==> config.mk <==
export PLATFORM = asap7
export DESIGN_NAME = seq_restoring_divider_flat
export DESIGN_NICKNAME = d
export VERILOG_FILES = /design/src/rtl/seq_restoring_divider_if.sv /design/src/rtl/seq_restoring_divider.sv /design/src/flat_wrapper.sv
export SDC_FILE = /design/constraint.sdc
export NUM_CORES = 1
export LEC_CHECK = 0
export ABC_AREA = 1
export BUFFER_PORTS_ARGS = -buffer_cell BUFx2_ASAP7_75t_R
export CAP_MARGIN = 30
export CORE_MARGIN = 1.5
export CORE_UTILIZATION = 50
export CORNER = WC
export DETAILED_ROUTE_END_ITERATION = 10
export GPL_ROUTABILITY_DRIVEN = 0
export PLACE_DENSITY = 0.83
export REMOVE_ABC_BUFFERS = 1
export SYNTH_ARGS = -nofsm -noshare
export SYNTH_HDL_FRONTEND = slang
export SYNTH_SLANG_ARGS = --single-unit
==> constraint.sdc <==
# times in ps, capacitances in fF
create_clock -name clk -period 2030 [get_ports clk]
set_clock_uncertainty 10 [all_clocks]
set_input_delay 203 -clock clk [delete_from_list [all_inputs] [get_ports clk]]
set_output_delay 203 -clock clk [all_outputs]
set_load 0.5 [all_outputs]
==> src/rtl/seq_restoring_divider_if.sv <==
// Handshake and result bundle for the sequential restoring divider.
// Handshake: start is a single-cycle request that the divider samples only when
// it is not busy (IDLE or DONE). The result is valid in the one cycle that done
// is high. quotient/remainder/div_by_zero then hold until the next completion.
interface seq_restoring_divider_if #(
    parameter int WIDTH = 32
);
    logic             start;
    logic [WIDTH-1:0] dividend;
    logic [WIDTH-1:0] divisor;
    logic             busy;
    logic             done;
    logic [WIDTH-1:0] quotient;
    logic [WIDTH-1:0] remainder;
    logic             div_by_zero;
    logic [1:0]       state_dbg;

    // Requester side: issues operands and observes results
    modport master (
        output start, dividend, divisor,
        input  busy, done, quotient, remainder, div_by_zero, state_dbg
    );

    // Divider side
    modport slave (
        input  start, dividend, divisor,
        output busy, done, quotient, remainder, div_by_zero, state_dbg
    );
endinterface

==> src/rtl/seq_restoring_divider.sv <==
// Multi-cycle unsigned restoring divider: one quotient bit per clock, MSB
// first. Each step compares the partial remainder with the divisor and
// subtracts the divisor AND-masked by that compare flag.
module seq_restoring_divider #(
    parameter int WIDTH = 32
) (
    input logic                    clk,
    input logic                    rst,
    seq_restoring_divider_if.slave bus
);
    localparam int CW = $clog2(WIDTH);

    localparam logic [1:0] ST_IDLE = 2'd0;
    localparam logic [1:0] ST_RUN  = 2'd1;
    localparam logic [1:0] ST_DONE = 2'd2;

    logic [1:0]       state_q, state_d;
    logic [CW-1:0]    cnt_q, cnt_d;
    logic [WIDTH-1:0] rem_q, rem_d;
    logic [WIDTH-1:0] dvd_q, dvd_d;
    logic [WIDTH-1:0] dsr_q, dsr_d;
    logic [WIDTH-1:0] quo_q, quo_d;
    logic [WIDTH-1:0] rmd_q, rmd_d;
    logic             dbz_q, dbz_d;

    logic [WIDTH:0]   partial;
    logic             flag;
    logic [WIDTH-1:0] rem_step;
    logic [WIDTH-1:0] dvd_step;

    // One restoring step: bring down the next dividend bit, compare, subtract.
    // When flag is set the difference is below the divisor, so it fits in WIDTH
    // bits. The low-bit subtraction is therefore exact.
    always_comb begin
        partial  = {rem_q, dvd_q[WIDTH-1]};
        flag     = (partial >= {1'b0, dsr_q});
        rem_step = partial[WIDTH-1:0] - ({WIDTH{flag}} & dsr_q);
        dvd_step = {dvd_q[WIDTH-2:0], flag};
    end

    // Next-state and datapath control
    always_comb begin
        state_d = state_q;
        cnt_d   = cnt_q;
        rem_d   = rem_q;
        dvd_d   = dvd_q;
        dsr_d   = dsr_q;
        quo_d   = quo_q;
        rmd_d   = rmd_q;
        dbz_d   = dbz_q;
        case (state_q)
            ST_IDLE, ST_DONE: begin
                if (bus.start) begin
                    dvd_d = bus.dividend;
                    dsr_d = bus.divisor;
                    if (bus.divisor == '0) begin
                        // Division by zero resolves immediately, without iterating
                        state_d = ST_DONE;
                        quo_d   = '1;
                        rmd_d   = bus.dividend;
                        dbz_d   = 1'b1;
                    end else begin
                        state_d = ST_RUN;
                        cnt_d   = '0;
                        rem_d   = '0;
                    end
                end else begin
                    state_d = ST_IDLE;
                end
            end
            ST_RUN: begin
                rem_d = rem_step;
                dvd_d = dvd_step;
                if (cnt_q == CW'(WIDTH - 1)) begin
                    state_d = ST_DONE;
                    quo_d   = dvd_step;
                    rmd_d   = rem_step;
                    dbz_d   = 1'b0;
                end else begin
                    cnt_d = cnt_q + 1'b1;
                end
            end
            default: state_d = ST_IDLE;
        endcase
    end

    // State and datapath registers; reset discards any in-flight operation
    always_ff @(posedge clk or posedge rst) begin
        if (rst) begin
            state_q <= ST_IDLE;
            cnt_q   <= '0;
            rem_q   <= '0;
            dvd_q   <= '0;
            dsr_q   <= '0;
            quo_q   <= '0;
            rmd_q   <= '0;
            dbz_q   <= 1'b0;
        end else begin
            state_q <= state_d;
            cnt_q   <= cnt_d;
            rem_q   <= rem_d;
            dvd_q   <= dvd_d;
            dsr_q   <= dsr_d;
            quo_q   <= quo_d;
            rmd_q   <= rmd_d;
            dbz_q   <= dbz_d;
        end
    end

    // Status and results come straight from registers
    always_comb begin
        bus.busy        = (state_q == ST_RUN);
        bus.done        = (state_q == ST_DONE);
        bus.quotient    = quo_q;
        bus.remainder   = rmd_q;
        bus.div_by_zero = dbz_q;
        bus.state_dbg   = state_q;
    end
endmodule

==> src/flat_wrapper.sv <==
// flat-port wrapper written by rule: the top's interface ports become plain ports
module seq_restoring_divider_flat 
#(
    parameter int WIDTH = 32
)
  (clk, rst, bus_start, bus_dividend, bus_divisor, bus_busy, bus_done, bus_quotient, bus_remainder, bus_div_by_zero, bus_state_dbg);
  seq_restoring_divider_if #(.WIDTH(WIDTH)) bus_i ();
  input logic clk;
  input logic rst;
  input wire logic [$bits(bus_i.start)-1:0] bus_start;
  input wire logic [$bits(bus_i.dividend)-1:0] bus_dividend;
  input wire logic [$bits(bus_i.divisor)-1:0] bus_divisor;
  output wire logic [$bits(bus_i.busy)-1:0] bus_busy;
  output wire logic [$bits(bus_i.done)-1:0] bus_done;
  output wire logic [$bits(bus_i.quotient)-1:0] bus_quotient;
  output wire logic [$bits(bus_i.remainder)-1:0] bus_remainder;
  output wire logic [$bits(bus_i.div_by_zero)-1:0] bus_div_by_zero;
  output wire logic [$bits(bus_i.state_dbg)-1:0] bus_state_dbg;
  assign bus_i.start = bus_start;
  assign bus_i.dividend = bus_dividend;
  assign bus_i.divisor = bus_divisor;
  assign bus_busy = bus_i.busy;
  assign bus_done = bus_i.done;
  assign bus_quotient = bus_i.quotient;
  assign bus_remainder = bus_i.remainder;
  assign bus_div_by_zero = bus_i.div_by_zero;
  assign bus_state_dbg = bus_i.state_dbg;
  seq_restoring_divider #(.WIDTH(WIDTH)) u_core (.clk(clk), .rst(rst), .bus(bus_i));
endmodule
==> results of run 1 <==
## synth_stat cells (5+ instances only)
| master | n |
|---|---|
| BUFx6f | 5 |
| OAI21x1 | 150 |
| NOR2x2 | 15 |
| AOI22x1 | 34 |
| AOI21x1 | 139 |
| XNOR2x2 | 12 |
| DFFASRHQNx1 | 168 |
| INVx2 | 20 |
| OR4x1 | 6 |
| NOR3x1 | 12 |
| NAND3x1 | 10 |
| BUFx2 | 47 |
| AND2x2 | 15 |
| NOR2x1 | 140 |
| OA21x2 | 15 |
| AO32x1 | 30 |
| NAND2x2 | 23 |
| AO21x1 | 105 |
| AND3x1 | 46 |
| XOR2x2 | 53 |
| NAND2x1 | 182 |
| OA22x2 | 9 |
| INVx1 | 278 |
## flip-flops by register name, summed over array words and instances (netlist names)
register	cells
u_core.dvd_q	32
u_core.bus.state_dbg	2
u_core.bus.remainder	32
u_core.bus.quotient	32
u_core.cnt_q	5
u_core.bus.div_by_zero	1
u_core.rem_q	32
u_core.dsr_q	32
## worst max-delay path: stages (launching register included)
cell and delay (ps):
DFFASRHQNx1 204, BUFx2 112, AND2x2 107, NOR2x1 46, BUFx2 90, INVx1 67, AND2x2 147, INVx4 128
BUFx2 143, AO21x1 56, OA22x2 38
## layout make-up
class	count	area share (%)
Tap cell	144	1.96
Clock buffer	20	1.72
Inverter	300	6.33
Multi-Input combinational cell	1014	51.3
Clock inverter	9	0.502
Tie cell	168	3.42
Timing Repair Buffer	149	5.09
Sequential cell	168	29.7
## worst paths after layout
path	slack, ps	cells after the start	startpoint	endpoint
min reg2reg	68	1	u_core.dvd_q[6]	u_core.bus.quotient[7]
min in group asynchronous	110	2	rst	u_core.bus.remainder[1]
max in group asynchronous	1657	3	rst	u_core.bus.quotient[3]
min	68	1	u_core.dvd_q[6]	u_core.bus.quotient[7]
max	798	10	u_core.bus.state_dbg[0]	u_core.bus.remainder[9]
max reg2reg	798	10	u_core.bus.state_dbg[0]	u_core.bus.remainder[9]
## metal layers
| metal | vias to the layer above | wire (µm) |
|---|---|---|
| M1 | 5336 | - |
| M7 | - | 0 |
| M6 | 0 | 0 |
| M5 | 0 | 124 |
| M3 | 1167 | 2320 |
| M2 | 8060 | 1540 |
| M4 | 116 | 708 |
## layout by cell type (no fill, tap or decap), drive strengths merged, types with 30 or more instances in the layout
| cell | netlist | routed |
|---|---|---|
| AOI22 | 34 | 34 |
| NOR2 | 155 | 155 |
| AO21 | 105 | 105 |
| TIEHI | 1 | 168 |
| INV | 300 | 308 |
| XOR2 | 54 | 54 |
| BUF | 60 | 169 |
| AND3 | 46 | 46 |
| DFFASRHQN | 168 | 168 |
| AOI21 | 139 | 139 |
| NAND2 | 205 | 205 |
| OAI21 | 150 | 150 |
| AO32 | 30 | 30 |
## metrics by stage
step                      hold WS (ps)  utilization (%)  instances
after CTS                         67.5             56.4       1972
after global routing              71.2             56.4       1972
after global placement            72.2             55.1       1943
final                             67.6             56.4       1972
after detailed placement          72.8             55.1       1943
after floorplan                   70.1                -       1650
## logic make-up (layout without fill, tap and decap cells)
kind of cell | Yosys count | count (layout) | synth area share [%]
AOI/OAI and AO/OA | 485 | 485 | 28.4
xor gates and xnor gates | 68 | 68 | 5.67
adders and majority gates | 4 | 4 | 0.310
buffers and inverters | 360 | 478 | 9.87
DFF | 168 | 168 | 33.0
other | 1 | 168 | 0.0227
and+or+nand+nor | 457 | 457 | 22.8
==> flow_metrics.py, run 1 <==
metrics = {
    "place": {
        "dp_slack_ps": 847,
        "io_buffers": 135,
        "postPlaceCellArea_um2": 210,
        "hpwl_um": 3660,
    },
    "critical_path": {
        "worstPathArrival_ps": 1338,
        "crit_required_ps": 2136,
        "end_kind": "flip-flop",
        "path_max_fanout": 41,
        "critPathKind": "flip-flop to flip-flop",
        "startpoint_type": "flip-flop",
    },
    "yosys": {
        "synthesis.area_um2": 193,
        "async_reset_ff_share_pct": 100,
        "ys_ff_latch": 168,
        "ys.flop_type": "DFFASRHQNx1",
        "syn_inst": 1543,
        "ys_top_cells_by_area": "DFFASRHQNx1 (33%), OAI21x1 (9.1%), AOI21x1 (8.4%)",
        "ys_types": 38,
        "synth_top_area_share_pct": 33.0,
        "ys_warn_count": 1,
        "yosysTopAreaCell": "DFFASRHQNx1",
        "ys_seq_area_share_pct": 33.0,
        "syn_area_per_cell_um2": 0.125,
    },
    "cts": {
        "post_cts.repair.setup_buffers": 0,
        "hold_buffers": 0,
        "cts.sinks": 168,
        "htree_levels": 4,
        "cts-buffers-inserted": 17,
        "cts_tree": "built",
        "insertion_delay_ps": 131,
        "cts-resized-gates": 0,
        "root_buffer": "BUFx4",
        "clk_pin_slew_ps": 26,
        "cts.path.max_buffers": 2,
    },
    "sta": {
        "maxSlewViolCount": 0,
        "setup_viol": 0,
        "grt_setup_unrepaired": "no",
        "hold_viol": 0,
        "fin_crit_sh_pct": 60.7,
        "tightest_slew_ps": 285,
        "max_clock_freq_mhz": 812,
        "setup_tns_ps": 0,
        "period_minus_slack_ps": 1232,
        "fin_ws_ps": 798,
        "relSlewSlack_pct": 11.1,
    },
    "global_route": {
        "use_m4_pct": 3.60,
        "m3_usage_pct": 22.7,
        "grt_pass1_wl_um": 7240,
        "top_usage_layer": "M2",
        "grt_use_m2_pct": 25.6,
        "overflow": 0,
        "grt_pass1_vias": 13300,
        "track_usage_pct": 11.1,
        "grt_max_degree": 62,
    },
    "die": {
        "die_width_um": 22.6,
        "start_util_pct": 50.6,
        "rows": 72,
        "die_height_um": 22.6,
        "io_pins": 136,
        "core-area_um2": 381,
        "die_area_um2": 513,
    },
    "detailed_routing": {
        "drt-initial-drc-count": 326,
        "num_vias": 14700,
        "wl_um": 4690,
        "drc": 0,
        "drtAntennaViolNets": 0,
        "wl_per_cell_um": 2.38,
        "firstDrtPassIters": 4,
        "viasPerCell": 7.44,
    },
    "layout": {
        "seq_area_um2": 63.7,
        "syn2layout_area_growth_pct": 11.3,
        "fin_area_um2": 215,
        "multiInputGateArea_um2": 110,
        "fin_nets": 1886,
        "layout-drive-gt1-share_pct": 19.3,
        "n_antenna_cell": 0,
        "fillers": 1883,
    },
    "hold_path": {
        "hold_path.class": "flip-flop to flip-flop",
    },
    "flow_run": {
        "drv_cap": 0,
    },
    "run_status": {
        "outcome": "complete, no violations",
    },
}
Power of run 1 is left out: the tool's default activity adds up to more than one toggle a clock period on the data nets, which glitch-free logic cannot reach.
==> run 2, diff against run 1 <==
- PLACE_DENSITY: 0.83 -> 0.85
- clock period: 2030 -> 1030 ps (I/O delays scaled with it)
==> flow_metrics.py, run 2 (synthesized netlist as in run 1, its figures left out) <==
metrics = {
    "die": {
        "core-area_um2": 381,
        "die_area_um2": 513,
        "die_width_um": 22.6,
        "rows": 72,
        "start_util_pct": 50.6,
        "io_pins": 136,
        "die_height_um": 22.6,
    },
    "sta": {
        "relSlewSlack_pct": 16.6,
        "setup_viol": 0,
        "maxSlewViolCount": 0,
        "period_minus_slack_ps": 925,
        "max_clock_freq_mhz": 1080,
        "fin_crit_sh_pct": 89.8,
        "grt_setup_unrepaired": "no",
        "tightest_slew_ps": 267,
        "hold_viol": 0,
    },
    "cts": {
        "cts.path.max_buffers": 2,
        "insertion_delay_ps": 139,
        "clk_pin_slew_ps": 26,
        "htree_levels": 4,
        "cts-resized-gates": 0,
        "cts_tree": "built",
        "root_buffer": "BUFx4",
        "cts.sinks": 168,
        "cts-buffers-inserted": 17,
    },
    "flow_run": {
        "drv_cap": 0,
    },
    "hold_path": {
        "hold_end": "u_core.bus.remainder[14]",
        "hold_path.class": "input port to flip-flop",
        "whs_path_depth": 3,
        "hold_start": "bus_dividend[14]",
    },
    "detailed_routing": {
        "wl_m2_um": 1520,
        "num_vias": 14700,
        "wl_m3_um": 2340,
        "wl_m4_um": 635,
        "firstDrtPassIters": 4,
        "drt-initial-drc-count": 334,
        "viasPerCell": 7.32,
        "drtAntennaViolNets": 0,
        "wl_um": 4620,
        "drc": 0,
        "wl_per_cell_um": 2.30,
    },
    "place": {
        "dp.cells": 1948,
        "hpwl_um": 3660,
        "io_buffers": 135,
    },
    "layout": {
        "multiInputGateArea_um2": 110,
        "fin_nets": 1923,
        "fin_cells": 2012,
        "n_antenna_cell": 0,
        "post-route-util_pct": 57.4,
        "syn2layout_area_growth_pct": 13.3,
        "layout-drive-gt1-share_pct": 21.0,
        "seq_area_um2": 63.7,
        "fillers": 1863,
        "final_common_cell": "INVx1",
        "final_cell_mix": "INVx1 (274), NAND2x1 (182), BUFx2 (181)",
    },
    "global_route": {
        "overflow": 0,
        "track_usage_pct": 10.9,
        "grt_pass1_wl_um": 7110,
        "grt_pass1_vias": 13400,
        "grt_max_degree": 69,
    },
    "critical_path": {
        "max_stage_delay_ps": 126,
        "worst_path_most_repeated_cell": "NAND2x1",
        "critPathBufInv": 3,
        "worstPathCellList": "INVx3, NAND2x1, NAND3x1, NOR2x2, NAND2x2, INVx3, AOI21x1, OAI21x1, BUFx3, OAI21x1, XOR2x2, NAND2x1, NOR2x1, NAND2x1, NOR2x1, OAI21x1, NAND2x1, AOI21x1, NAND2x1, AOI21x1",
        "r2r-end": "u_core.bus.remainder[26]",
        "crit_start": "u_core.rem_q[29]",
        "worstPathArrival_ps": 1017,
        "crit_family": "simple AND/OR/NAND/NOR gates",
        "end_kind": "flip-flop",
        "r2r_cells": 20,
        "critPathSlowestCell": "DFFASRHQNx1",
        "startpoint_type": "flip-flop",
        "critPathKind": "flip-flop to flip-flop",
        "ff2ff_setup_slack_ps": 105,
        "crit_required_ps": 1122,
        "r2r_start": "u_core.rem_q[29]",
        "path_max_fanout": 27,
        "cp.depth": 20,
    },
    "run_status": {
        "outcome": "complete, no violations",
    },
}
-- run 2: cell count changes in the layout (fill, tap and decap cells not counted) --
| cell | change |
|---|---|
| INVx6 | +1 |
| INVx4 | -1 |
| CKINVDCx6p67 | +1 |
| BUFx3 | +2 |
| INVx5 | -1 |
| BUFx10 | +3 |
| BUFx2 | +33 |
| BUFx8 | +2 |
-- run 2: worst reg2reg max path, stage by stage, from the launching register on --
cell and delay [ps]:
DFFASRHQNx1 126, INVx3 36, NAND2x1 28, NAND3x1 45, NOR2x2 40, NAND2x2 33
INVx3 16, AOI21x1 22, OAI21x1 31, BUFx3 86, OAI21x1 67, XOR2x2 63
NAND2x1 42, NOR2x1 35, NAND2x1 51, NOR2x1 38, OAI21x1 26, NAND2x1 23
AOI21x1 22, NAND2x1 30, AOI21x1 21
-- run 2: worst max-delay path by stage --
stage                                           to  slack, ps
after floorplan           u_core.bus.remainder[10]       -465
after global placement    u_core.bus.remainder[26]        137
after detailed placement  u_core.bus.remainder[26]        118
after CTS                 u_core.bus.remainder[26]        110
after global routing      u_core.bus.remainder[26]         72
final                     u_core.bus.remainder[26]        105
-- run 2: stage by stage --
step	instance area (µm²)	hold WS, ps	TNS, ps	worst slack [ps]
after floorplan	195	70.1	-29560	-465
after global placement	210	72.0	0	137
after detailed placement	210	73.0	0	118
after CTS	217	0.936	0	110
after global routing	219	1.46	0	72.3
final	219	9.15	0	105
-- run 2: metal layers --
metal  vias to the layer above  part of all wire [%]  global-route usage (%)
M1                        5412                     -                       -
M2                        8025                    33                    24.3
M3                        1188                    51                    22.7
M4                         104                    14                    3.91
M5                           0                   2.6                    2.30
M6                           0                     0                       0
M7                           -                     0                       0
-- run 2: area by class of cell --
| type | count | share of cell area (%) |
|---|---|---|
| Clock buffer | 23 | 2.06 |
| Clock inverter | 9 | 0.620 |
| Inverter | 300 | 6.22 |
| Multi-Input combinational cell | 1014 | 50.4 |
| Sequential cell | 168 | 29.1 |
| Tap cell | 144 | 1.92 |
| Tie cell | 168 | 3.36 |
| Timing Repair Buffer | 186 | 6.25 |
-- run 2: what timing repair did --
action                    4_1_cts  5_1_grt
setup buffers                   0        0
hold buffers                   14       18
hold endpoints to repair       14       25
Power of run 2 is left out for the same reason.
==> run 3, diff against run 2 <==
==> constraint.sdc (replaced) <==
# times in ps, capacitances in fF
create_clock -name clk -period 1030 [get_ports clk]
set_clock_uncertainty 10 [all_clocks]
set_input_delay 154.5 -clock clk [delete_from_list [all_inputs] [get_ports clk]]
set_output_delay 154.5 -clock clk [all_outputs]
set_load 0.5 [all_outputs]
==> flow_metrics.py, run 3 (synthesized netlist as in run 1, its figures left out) <==
metrics = {
    "die": {
        "start_util_pct": 50.6,
        "rows": 72,
        "core-area_um2": 381,
        "die_height_um": 22.6,
        "die_width_um": 22.6,
        "io_pins": 136,
        "die_area_um2": 513,
    },
    "global_route": {
        "grt_pass1_vias": 13600,
        "overflow": 0,
        "grt_max_degree": 87,
        "grt_pass1_wl_um": 7250,
        "track_usage_pct": 11.2,
    },
    "critical_path": {
        "crit_start": "u_core.rem_q[14]",
        "startpoint_type": "flip-flop",
        "r2r_start": "u_core.rem_q[14]",
        "critPathSlowestCell": "DFFASRHQNx1",
        "max_stage_delay_ps": 110,
        "ff2ff_setup_slack_ps": 88,
        "worstPathArrival_ps": 1026,
        "end_kind": "flip-flop",
        "path_max_fanout": 27,
        "crit_required_ps": 1114,
        "crit_family": "simple AND/OR/NAND/NOR gates",
        "r2r_cells": 20,
        "worst_path_most_repeated_cell": "NAND2x1",
        "critPathKind": "flip-flop to flip-flop",
        "r2r-end": "u_core.bus.remainder[26]",
        "critPathBufInv": 2,
        "worstPathCellList": "INVx1, NAND2x1, NAND2x1, NOR2x1, NAND2x1, NOR2x1, NAND3x1, OAI21x1, BUFx3, OAI21x1, XOR2x2, NAND2x1, NOR2x1, NAND2x1, NOR2x1, OAI21x1, NAND2x1, AOI21x1, NAND2x1, AOI21x1",
    },
    "layout": {
        "fin_nets": 1891,
        "final_common_cell": "INVx1",
        "final_cell_mix": "INVx1 (274), NAND2x1 (182), DFFASRHQNx1 (168), TIEHIx1 (168), OAI21x1 (150)",
        "n_antenna_cell": 0,
        "layout-drive-gt1-share_pct": 19.7,
        "syn2layout_area_growth_pct": 12.2,
        "fin_area_um2": 217,
    },
    "cts": {
        "cts.path.max_buffers": 2,
        "cts_tree": "built",
        "cts-buffers-inserted": 17,
        "cts.sinks": 168,
        "post_cts.repair.setup_buffers": 0,
        "cts-resized-gates": 0,
        "clk_pin_slew_ps": 26,
        "insertion_delay_ps": 139,
        "hold_buffers": 0,
        "root_buffer": "BUFx4",
        "htree_levels": 4,
    },
    "flow_run": {
        "drv_cap": 0,
    },
    "run_status": {
        "outcome": "complete, no violations",
    },
    "sta": {
        "maxSlewViolCount": 0,
        "fin_ws_ps": 88.4,
        "period_minus_slack_ps": 942,
        "setup_tns_ps": 0,
        "grt_setup_unrepaired": "no",
        "relSlewSlack_pct": 21.1,
        "setup_viol": 0,
        "fin_crit_sh_pct": 91.4,
        "max_clock_freq_mhz": 1060,
        "whs_ps": 37.0,
        "tightest_slew_ps": 253,
        "hold_viol": 0,
    },
    "detailed_routing": {
        "viasPerCell": 7.38,
        "drtAntennaViolNets": 0,
        "firstDrtPassIters": 5,
        "wl_m4_um": 686,
        "wl_um": 4680,
        "wl_per_cell_um": 2.36,
        "drc": 0,
        "drt-initial-drc-count": 348,
        "num_vias": 14600,
        "wl_m2_um": 1500,
        "wl_m3_um": 2350,
    },
    "place": {
        "io_buffers": 135,
        "hpwl_um": 3670,
        "dp_slack_ps": 115,
        "postPlaceCellArea_um2": 210,
    },
    "hold_path": {
        "hold_path.class": "input port to async pin",
    },
}
run 3: layer usage:
metal	GRT usage (%)	vias up	share of wire, %
M1	-	5349	-
M2	24.7	7953	32
M3	23.3	1160	50
M4	3.62	154	15
M5	2.68	0	3.1
M6	0	0	0
M7	0	-	0
run 3: worst max-delay path by stage:
stage,to,depth (start not counted),slack (ps)
finish,u_core.bus.remainder[26],20,88
CTS,u_core.bus.remainder[26],20,106
global route,u_core.bus.remainder[26],20,51
floorplan,u_core.bus.remainder[10],7,-465
detailed placement,u_core.bus.remainder[26],20,115
global placement,u_core.bus.remainder[26],20,134
run 3: area by class of cell:
type                       count  area (µm²)
fill                        1869         164
multi-input combinational   1014         110
sequential                   168        63.7
inverter                     300        13.6
timing repair buffer         154        11.4
tie                          168        7.35
clock buffer                  24        4.64
tap                          144        4.20
clock inverter                 8        1.50
run 3: through the flow:
| step | utilization [%] | instances |
|---|---|---|
| 2_1_floorplan | - | 1650 |
| 3_3_place_gp | 55.2 | 1948 |
| 3_5_place_dp | 55.2 | 1948 |
| 4_1_cts | 56.8 | 1980 |
| 5_1_grt | 56.8 | 1980 |
| 6_report | 56.8 | 1980 |
Power of run 3 is left out for the same reason.
